**src/rtl/branch_target_buffer.sv**
```systemverilog
// rtl/branch_target_buffer.sv - 4-entry direct-mapped branch target buffer with 2-bit counters
module branch_target_buffer #(
  parameter logic [1:0] ALLOC_STATE = 2'b10
) (
  input  logic        CLK,
  input  logic        RST,
  input  logic [31:0] lookup_pc,
  output logic        btb_taken,
  output logic [31:0] btb_target,
  output logic [1:0]  btb_index,
  input  logic        upd_en,
  input  logic [31:0] upd_pc,
  input  logic        upd_taken,
  input  logic [31:0] upd_target
);

  // Counter encodings: predict taken only when the MSB is set (WT/ST).
  localparam logic [1:0] CTR_SNT = 2'b00;
  localparam logic [1:0] CTR_WNT = 2'b01;
  localparam logic [1:0] CTR_ST  = 2'b11;

  logic [3:0]  valid;
  logic [27:0] tag [4];
  logic [31:0] tgt [4];
  logic [1:0]  ctr [4];

  logic [1:0]  lk_idx;
  logic        lk_hit;
  logic [1:0]  up_idx;
  logic        up_hit;

  // Byte-offset bits of both PCs are never used: instructions are word aligned.
  logic unused_pc_bits;
  assign unused_pc_bits = ^{lookup_pc[1:0], upd_pc[1:0]};

  assign lk_idx = lookup_pc[3:2];
  assign up_idx = upd_pc[3:2];

  // Zero-cycle lookup: reads stored state directly, so an update on this
  // edge only becomes visible to the lookup in the following cycle.
  always_comb begin
    lk_hit     = valid[lk_idx] && (tag[lk_idx] == lookup_pc[31:4]);
    btb_index  = lk_idx;
    btb_taken  = lk_hit && ctr[lk_idx][1];
    btb_target = btb_taken ? tgt[lk_idx] : (lookup_pc + 32'd4);
  end

  // Update-side tag match for the resolved branch.
  always_comb begin
    up_hit = valid[up_idx] && (tag[up_idx] == upd_pc[31:4]);
  end

  // Table state: reset wins over any update on the same edge; hits train the
  // saturating counter, taken misses allocate (evicting any previous owner).
  always_ff @(posedge CLK) begin
    if (RST) begin
      for (int i = 0; i < 4; i++) begin
        valid[i] <= 1'b0;
        tag[i]   <= '0;
        tgt[i]   <= '0;
        ctr[i]   <= CTR_WNT;
      end
    end else if (upd_en) begin
      if (up_hit) begin
        if (upd_taken) begin
          if (ctr[up_idx] != CTR_ST) begin
            ctr[up_idx] <= ctr[up_idx] + 2'd1;
          end
          tgt[up_idx] <= upd_target;
        end else if (ctr[up_idx] != CTR_SNT) begin
          ctr[up_idx] <= ctr[up_idx] - 2'd1;
        end
      end else if (upd_taken) begin
        valid[up_idx] <= 1'b1;
        tag[up_idx]   <= upd_pc[31:4];
        tgt[up_idx]   <= upd_target;
        ctr[up_idx]   <= ALLOC_STATE;
      end
    end
  end

endmodule

```
**config.mk**
```make
export PLATFORM = ihp-sg13g2
export DESIGN_NAME = branch_target_buffer
export DESIGN_NICKNAME = d
export VERILOG_FILES = /design/src/rtl/branch_target_buffer.sv
export SDC_FILE = /design/constraint.sdc
export NUM_CORES = 1
export LEC_CHECK = 0
export BUFFER_PORTS_ARGS = -buffer_cell sg13g2_buf_2
export CAP_MARGIN = 20
export CELL_PAD_IN_SITES_DETAIL_PLACEMENT = 0
export CELL_PAD_IN_SITES_GLOBAL_PLACEMENT = 2
export CORE_UTILIZATION = 42
export DETAILED_ROUTE_END_ITERATION = 8
export GPL_TIMING_DRIVEN = 0
export PLACE_DENSITY_LB_ADDON = 0.1
export SLEW_MARGIN = 5
export SYNTH_ARGS = -nofsm -noshare
export SYNTH_HDL_FRONTEND = slang
export SYNTH_SLANG_ARGS = --single-unit
```
**constraint.sdc**
```tcl
create_clock -name CLK -period 2 [get_ports CLK]
set_input_delay 0.1 -clock CLK [delete_from_list [all_inputs] [get_ports CLK]]
set_output_delay 0.1 -clock CLK [all_outputs]
set_load 0.01 [all_outputs]
```
==> results of run 1 <==
==> power breakdown <==
| group | switching [uW] | total, uW | internal [uW] |
|---|---|---|---|
| Combinational | 591 | 1230 | 637 |
| Sequential | 45.5 | 7000 | 6960 |
| Clock | 1570 | 4230 | 2660 |
==> through the flow <==
stage | total power, uW | TNS (ps) | cell area [um2]
final | 12460 | -7279 | 35670
after global placement | 8023 | -49290 | 29120
after floorplan | 7661 | 0 | 28050
after detailed placement | 8064 | -206550 | 29820
after global routing | 12740 | -21020 | 35670
after CTS | 12390 | -2172 | 33820
==> flip-flops by register name (all words and copies together) (netlist names) <==
register  count
ctr           8
tgt         128
valid         4
tag         112
==> cell families after synthesis <==
group | after synthesis
AO/OA/AOI/OAI | 292
XOR/XNOR | 80
buffers and inverters | 223
flip-flops | 252
multiplexers | 123
other | 1
AND/OR/NAND/NOR | 500
==> placed cells by master (no fill, tap or decap), types with 51 or more instances in the layout <==
master	netlist	routed
nand2_1	177	156
dfrbpq_1	252	239
dlygate4sd3_1	0	53
o21ai_1	129	129
buf_16	0	77
nor2_1	66	51
buf_2	18	135
xnor2_1	69	69
inv_1	105	105
tiehi	1	252
mux4_1	77	77
a22oi_1	72	72
buf_8	14	62
nand2b_1	160	160
buf_1	72	164
==> routing by layer <==
layer / vias up / part of all wire
Metal5: - / 0.0011
Metal3: 322 / 0.42
Metal2: 6165 / 0.53
Metal1: 6372 / -
Metal4: 2 / 0.040
==> critical path: cells and delay by family, from the launching register on <==
| kind | cells | cell delay, ps |
|---|---|---|
| compound gates | 1 | 100 |
| xor+xnor | 1 | 210 |
| buf+inv | 6 | 470 |
| flops | 1 | 190 |
| mux | 1 | 190 |
| simple gates | 5 | 840 |
==> worst max-delay path by stage <==
| stage | endpoint | slack (ps) | cells past startpoint |
|---|---|---|---|
| after detailed placement | tag[3][16] | -1520 | 18 |
| after global placement | btb_target[10] | -410 | 13 |
| after CTS | tag[3][16] | -90 | 13 |
| final | tag[3][16] | -140 | 14 |
| after floorplan | btb_target[31] | 230 | 12 |
| after global routing | btb_target[3] | -260 | 11 |
==> final cells by class <==
cell class / instances / area (um2) / area share
tie: 252 / 1829 / 0.05127
multi-input combinational: 995 / 12450 / 0.3491
clock buffer: 41 / 1664 / 0.04664
inverter: 105 / 571.5 / 0.01602
buffer: 116 / 1791 / 0.05020
sequential: 252 / 12370 / 0.3467
clock inverter: 1 / 10.89 / 0.0003052
timing repair buffer: 348 / 4984 / 0.1397
==> cells in the mapped netlist, types with 7 or more instances <==
library cell,n
or2_1,11
xnor2_1,69
a21o_1,33
dfrbpq_1,252
o21ai_1,129
nor2_1,66
buf_1,72
buf_2,18
mux4_1,77
nor3_1,7
nor2b_1,9
nand3_1,19
a21oi_1,54
nand2b_1,160
inv_1,105
nand4_1,25
a22oi_1,72
mux2_1,46
buf_4,14
buf_8,14
nand2_1,177
xor2_1,11
==> timing repair <==
item	in CTS	in global routing
gates resized for setup	169	174
hold endpoints to repair	161	0
endpoints found under the setup margin	157	149
pin swaps	50	98
setup buffers	50	43
hold buffers	53	0
==> impl_metrics.json, run 1 <==
{
  "status": "complete, but fails checks",
  "violations": "setup timing",
  "min_period_ps": 2138,
  "finish.utilization": 0.5817,
  "r2r_slack_ps": -140,
  "dr_wl_metal4_um": 3010,
  "h-tree-depth": 3,
  "tightest_slew_ps": 521.5,
  "top_usage_layer": "Metal2",
  "synth.top_cells.by_area": "dfrbpq_1 47%, mux4_1 11%, nand2b_1 5.5%, nand2_1 4.9%, o21ai_1 4.5%",
  "hpwlAfterDp_um": 57570,
  "timing.rr.end": "tag[3][16]",
  "first_iter_violations": 741,
  "metal3_usage": 0.1851,
  "wl_per_cell_um": 35.66,
  "r2r_start": "tag[3][19]",
  "crit_start": "tag[3][19]",
  "yosys.area.top_type_share": 0.4707,
  "cp-start-kind": "flop",
  "num-fill-cells": 3236,
  "grt_use_total": 0.1188,
  "routed_wl_um": 75240,
  "synth_ff_type": "dfrbpq_1",
  "fin_skew_ps": 9.706,
  "grt_antenna_before_repair": 0,
  "muxShareOfSynthArea": 0.1437,
  "rows": 65,
  "clk_pin_slew_ps": 30,
  "synth_top_area_cell": "dfrbpq_1",
  "hold_depth": 3,
  "drive_gt1_frac": 0.1839,
  "fin_ws_ps": -138.5,
  "rsz0062_at_grt": "yes",
  "min_to": "tag[1][14]",
  "grt_overflow_total": 0,
  "first_global_vias": 13030,
  "routed-wl-metal3_um": 31930,
  "die_area_um2": 81170,
  "cts_buffers": 41,
  "synth_compound_area_frac": 0.1113,
  "placed_cells": 1936,
  "clock_path_buffers": 3,
  "synth_warnings": 1,
  "synthDistinctLibCells": 34,
  "synthesis.area_um2": 26230,
  "drc": 0,
  "cpMostUsedCell": "buf_16",
  "root_buffer": "buf_8",
  "cp-end-kind": "flop",
  "crit_fanout": 8,
  "ir_drop_uv": 17320,
  "syn_area_per_cell_um2": 17.83,
  "fp.dieH_um": 284.9,
  "fin_crit_sh": 1.069,
  "stdcell_count": 2110,
  "drv_cap": 0,
  "power_density_nw_per_um2": 349.3,
  "synthSimpleGateAreaFrac": 0.1615,
  "start_util": 0.4277,
  "port-buffer-count": 118,
  "yosysSeqAreaShare": 0.4707,
  "postRouteAntennaNets": 0,
  "via_per_inst": 6.095,
  "grt_pass1_wl_um": 106600,
  "grt_max_degree": 9,
  "nNetsFinal": 2211,
  "clock-sinks": 252,
  "vias": 12860,
  "core_area_um2": 61330,
  "reg2regPathDepth": 14,
  "worstPathRequired_ps": 2180,
  "taps": 0,
  "wl_metal2_um": 40220,
  "first_pass_iters": 4,
  "hold_ws_ps": 31.84,
  "ys_ff_latch": 252,
  "worst_path_largest_cell_delay_ps": 260,
  "p_leak_uw": 1.869,
  "hp-class": "in2reg",
  "synth_comb_area_leader": "simple AND/OR/NAND/NOR gates",
  "clk_latency_ps": 300,
  "worstPathArrival_ps": 2320,
  "path_cells": "buf_1 > mux4_1 > xnor2_1 > nand4_1 > nor3_2 > and3_1 > buf_8 > nand2b_1 > nor2b_2 > buf_8 > buf_16 > buf_16 > buf_16 > a21o_1",
  "gp_congestion": 0.4638,
  "areaGrowthSynthToFinish_pct": 36.00,
  "die_w_um": 284.9,
  "ios": 135,
  "setup_violations": 107,
  "hold_viol": 0,
  "maxSlewViolCount": 0,
  "synthXorXnorAreaFrac": 0.04428,
  "n_antenna_cell": 0,
  "dp_worst_setup_slack_ps": -1519,
  "max_slew_margin": 0.7920,
  "drv_fanout": 0,
  "min-delay-start": "upd_pc[18]",
  "crit_path_top_delay_cell": "nand4_1",
  "worstSetupPathType": "reg2reg",
  "grt_use_metal2": 0.2970,
  "tritoncts": "built",
  "metal4_usage": 0.003802,
  "fmax_mhz": 467.6,
  "postSynthCellCount": 1471
}
Note: power is estimated with default switching activity, not from simulation.
==> run 2, diff against run 1 <==
Settings changed: RECOVER_POWER set to 50.
==> impl_metrics.json, run 2 (same netlist as run 1, synthesis figures left out) <==
{
  "first_global_vias": 13030,
  "taps": 0,
  "status": "complete, but fails checks",
  "clock_path_buffers": 3,
  "setup_violations": 111,
  "num-fill-cells": 3242,
  "core_area_um2": 61330,
  "finish.utilization": 0.5812,
  "fmax_mhz": 467.3,
  "die_area_um2": 81170,
  "rows": 65,
  "grt_max_degree": 9,
  "power_switching_uw": 2207,
  "min_period_ps": 2140,
  "fin_ws_ps": -139.9,
  "violations": "setup timing",
  "p_leak_uw": 1.869,
  "areaGrowthSynthToFinish_pct": 35.88,
  "tritoncts": "built",
  "hp-class": "in2reg",
  "vias": 12800,
  "seq_power_share": 0.562,
  "r2r_start": "tag[3][19]",
  "min-delay-start": "upd_pc[18]",
  "tightest_slew_ps": 525.8,
  "timing.rr.end": "tag[3][16]",
  "maxSlewViolCount": 0,
  "rsz0062_at_grt": "yes",
  "wl_per_cell_um": 35.63,
  "worstPathRequired_ps": 2180,
  "cts_buffers": 41,
  "n_antenna_cell": 0,
  "hold_depth": 3,
  "max_slew_margin": 0.7903,
  "p_int_uw": 10250,
  "root_buffer": "buf_8",
  "fp.dieH_um": 284.9,
  "reg2regPathDepth": 14,
  "clockPowerShare": 0.339,
  "routed_wl_um": 75170,
  "largest_register": "tgt",
  "grt_antenna_before_repair": 0,
  "p_comb_frac": 0.098,
  "drv_cap": 0,
  "cp-end-kind": "flop",
  "top_regs": "tgt x128, tag x112, ctr x8",
  "worstSetupPathType": "reg2reg",
  "grt_use_total": 0.1188,
  "crit_fanout": 8,
  "gp_congestion": 0.4638,
  "setup_tns_ps": -7895,
  "start_util": 0.4277,
  "routed-wl-metal3_um": 32110,
  "clk_latency_ps": 300,
  "power_density_nw_per_um2": 349.6,
  "via_per_inst": 6.068,
  "cp-start-kind": "flop",
  "final_cell_mix": "252 x tiehi, 239 x dfrbpq_1, 168 x buf_1",
  "ir_drop_uv": 17280,
  "die_w_um": 284.9,
  "ios": 135,
  "port-buffer-count": 118,
  "worstPathArrival_ps": 2320,
  "drive_gt1_frac": 0.1815,
  "r2r_slack_ps": -140,
  "final_common_cell": "tiehi",
  "postRouteAntennaNets": 0,
  "h-tree-depth": 3,
  "fin_crit_sh": 1.070,
  "min_to": "tag[1][14]",
  "wl_metal2_um": 40280,
  "hpwlAfterDp_um": 57570,
  "clk_pin_slew_ps": 30,
  "largest_reg_flops": 128,
  "dr_wl_metal4_um": 2703,
  "hold_viol": 0,
  "grt_overflow_total": 0,
  "fin_skew_ps": 10.96,
  "clock-sinks": 252,
  "first_iter_violations": 742,
  "nNetsFinal": 2211,
  "grt_pass1_wl_um": 106600,
  "p_sw_frac": 0.1772,
  "first_pass_iters": 5,
  "drc": 0,
  "drv_fanout": 0
}
run 2: layout make-up:
class	count	area [um2]	area share
repair buffers	348	4981	0.1397
multi-input cells	995	12450	0.3493
clock inverters	1	10.89	0.0003055
tie cells	252	1829	0.05132
clock buffers	41	1664	0.04668
flip-flops and latches	252	12370	0.3470
plain buffers	116	1767	0.04959
inverters	105	571.5	0.01604
run 2: power groups by stage:
stage / Sequential (uW) / Clock, uW / Combinational (uW)
CTS: 7000 / 4240 / 1150
detailed placement: 7060 / 0 / 1010
global placement: 7050 / 0 / 970
global route: 7010 / 4420 / 1310
finish: 7000 / 4230 / 1230
floorplan: 7040 / 0 / 621
run 2: per-layer routing:
layer / part of all wire / global-route usage / up-vias
Metal1: - / - / 6371
Metal5: 0.0011 / 0.0005105 / -
Metal4: 0.036 / 0.003802 / 2
Metal3: 0.43 / 0.1851 / 297
Metal2: 0.54 / 0.2970 / 6134
run 2: stage by stage:
| step | setup WS, ps | area [um2] | std cells | hold slack, ps | total power (uW) |
|---|---|---|---|---|---|
| 2_1_floorplan | 231.9 | 28050 | 1722 | 195.6 | 7661 |
| 3_3_place_gp | -412.5 | 29120 | 1840 | 285.3 | 8023 |
| 3_5_place_dp | -1519 | 29820 | 1936 | 290.7 | 8064 |
| 4_1_cts | -85.00 | 33820 | 2070 | 4.830 | 12390 |
| 5_1_grt | -259.8 | 35640 | 2110 | 13.27 | 12740 |
| 6_report | -139.9 | 35640 | 2110 | 32.39 | 12460 |
run 2: worst max path at each step:
| stage | to | start |
|---|---|---|
| global route | btb_target[3] | tag[1][20] |
| floorplan | btb_target[31] | lookup_pc[3] |
| CTS | tag[3][16] | tag[3][19] |
| detailed placement | tag[3][16] | upd_pc[3] |
| global placement | btb_target[10] | lookup_pc[2] |
| finish | tag[3][16] | tag[3][19] |
run 2: repair_timing:
action	in CTS	in global routing
endpoints found under the hold margin	161	0
resized for setup	169	174
setup buffers	50	43
endpoints found under the setup margin	157	149
pin swaps	50	98
hold buffers	53	0
run 2: worst max-delay path, stage by stage, from the launching register on:
cell      delay [ps]
dfrbpq_2         190
buf_1             70
mux4_1           190
xnor2_1          220
nand4_1          270
nor3_2           210
and3_1           170
buf_8             90
nand2b_1          80
nor2b_2          120
buf_8            100
buf_16            80
buf_16            70
buf_16            70
a21o_1           100
==> run 3, diff against run 2 <==
Settings changed: TNS_END_PERCENT set to 30.
==> impl_metrics.json, run 3 (same netlist as run 1, synthesis figures left out) <==
{
  "status": "complete, but fails checks",
  "violations": "setup timing",
  "largest_reg_flops": 128,
  "taps": 0,
  "r2r_start": "tag[3][19]",
  "p_sw_frac": 0.1773,
  "dpl_cell_area_um2": 29820,
  "drive_gt1_frac": 0.1635,
  "max_slew_margin": 0.7918,
  "cpMostUsedCell": "buf_16",
  "n_antenna_cell": 0,
  "worstPathRequired_ps": 2190,
  "drc": 0,
  "fmax_mhz": 475.2,
  "postRouteAntennaNets": 0,
  "ios": 135,
  "tightest_slew_ps": 522.1,
  "min_to": "tag[0][12]",
  "power_density_nw_per_um2": 359.4,
  "grt_use_total": 0.1189,
  "min-delay-start": "upd_pc[16]",
  "drv_fanout": 0,
  "first_iter_violations": 702,
  "r2r_slack_ps": -100,
  "ir_drop_uv": 17270,
  "first_global_vias": 13020,
  "reg2regPathDepth": 14,
  "top_regs": "tgt x128, tag x112, ctr x8",
  "grt_overflow_total": 0,
  "drv_cap": 0,
  "path_cells": "buf_1 > mux4_1 > xnor2_1 > nand4_1 > nor3_2 > and3_1 > buf_8 > nand2b_1 > nor2b_2 > buf_8 > buf_16 > buf_16 > buf_16 > a21o_1",
  "h-tree-depth": 3,
  "wl_per_cell_um": 35.83,
  "final_cell_mix": "252 x tiehi, 239 x dfrbpq_1, 173 x nand2_1",
  "grt_pass1_wl_um": 106700,
  "cp-end-kind": "flop",
  "hp-class": "in2reg",
  "final_common_cell": "tiehi",
  "via_per_inst": 6.083,
  "vias": 12680,
  "hold_viol": 0,
  "hpwlAfterDp_um": 57570,
  "die_w_um": 284.9,
  "p_leak_uw": 1.901,
  "rsz0062_at_grt": "yes",
  "crit_path_top_delay_cell": "nand4_1",
  "core_area_um2": 61330,
  "hold_ws_ps": 24.37,
  "root_buffer": "buf_8",
  "seq_power_share": 0.563,
  "clk_pin_slew_ps": 30,
  "clk_latency_ps": 310,
  "nNetsFinal": 2186,
  "grt_antenna_before_repair": 0,
  "worstPathArrival_ps": 2290,
  "fp.dieH_um": 284.9,
  "p_int_uw": 10230,
  "cts_buffers": 41,
  "rows": 65,
  "crit_fanout": 8,
  "largest_register": "tgt",
  "first_pass_iters": 5,
  "cp-start-kind": "flop",
  "timing.rr.end": "tag[3][16]",
  "finish.utilization": 0.5640,
  "clockPowerShare": 0.341,
  "final_cell_area_um2": 34590,
  "maxSlewViolCount": 0,
  "fin_ws_ps": -104.5,
  "setup_violations": 87,
  "gp_congestion": 0.4638,
  "power_switching_uw": 2204,
  "start_util": 0.4277,
  "clock_path_buffers": 3,
  "dp_worst_setup_slack_ps": -1519,
  "p_comb_frac": 0.096,
  "fin_skew_ps": 11.94,
  "port-buffer-count": 118,
  "power_uw": 12430,
  "hold_depth": 3,
  "fin_crit_sh": 1.052,
  "areaGrowthSynthToFinish_pct": 31.86,
  "clock-sinks": 252,
  "min_period_ps": 2104,
  "routed_wl_um": 74700,
  "die_area_um2": 81170,
  "tritoncts": "built",
  "grt_max_degree": 9,
  "worst_path_largest_cell_delay_ps": 270,
  "worstSetupPathType": "reg2reg"
}
run 3: cell count changes in the layout (fill, tap and decap cells not counted):
| cell | previous run | this run |
|---|---|---|
| nand2_2 | 21 | 4 |
| a21oi_2 | 34 | 22 |
| buf_8 | 61 | 59 |
| nand2_1 | 156 | 173 |
| buf_4 | 13 | 19 |
| a21oi_1 | 21 | 33 |
| buf_1 | 168 | 156 |
| buf_16 | 77 | 57 |
| buf_2 | 133 | 136 |
run 3: metrics by stage:
stage / TNS, ps / cells
after global routing: -19370 / 2085
after detailed placement: -206550 / 1936
after global placement: -49290 / 1840
final: -4501 / 2085
after CTS: -2570 / 2070
after floorplan: 0 / 1722
run 3: power by group through the flow:
stage | clock [uW] | sequential, uW | combinational [uW]
after floorplan | 0 | 7040 | 621
after global placement | 0 | 7050 | 970
after detailed placement | 0 | 7060 | 1010
after CTS | 4240 | 7000 | 1150
after global routing | 4420 | 7010 | 1270
final | 4240 | 7000 | 1190
run 3: worst max-delay path, delay by kind of cell, from the launching register on:
| family | cells | cell delay [ps] |
|---|---|---|
| AO/OA/AOI/OAI | 1 | 100 |
| flip-flops | 1 | 190 |
| XOR/XNOR | 1 | 210 |
| multiplexers | 1 | 190 |
| buffers and inverters | 6 | 470 |
| AND/OR/NAND/NOR | 5 | 810 |
run 3: repair_timing:
action                                  in CTS  in global routing
cloned                                       0                  0
gates resized for setup                    172                 86
hold endpoints to repair                   161                  0
endpoints found under the setup margin     157                145
setup buffers                               46                 20
pin swaps                                   50                 61
hold buffers                                53                  0
run 3: final cells by class:
class	count	area [um2]
buffer	116	1575
clock buffer	41	1664
clock inverter	1	10.89
fill	3330	26740
inverter	105	571.5
multi-input combinational	995	12320
sequential	252	12370
tie	252	1829
timing repair buffer	323	4246
run 3: worst max path at each step:
stage / start / endpoint / cells past startpoint
floorplan: lookup_pc[3] / btb_target[31] / 12
CTS: tag[3][19] / tag[3][16] / 13
detailed placement: upd_pc[3] / tag[3][16] / 18
global route: tag[1][20] / btb_target[3] / 11
finish: tag[3][19] / tag[3][16] / 14
global placement: lookup_pc[2] / btb_target[10] / 13
run 3: layer usage:
metal   GRT usage  routed length, um
Metal2     0.2974              39810
Metal5  0.0005105                 80
Metal4   0.003802               2815
Metal3     0.1849              31990
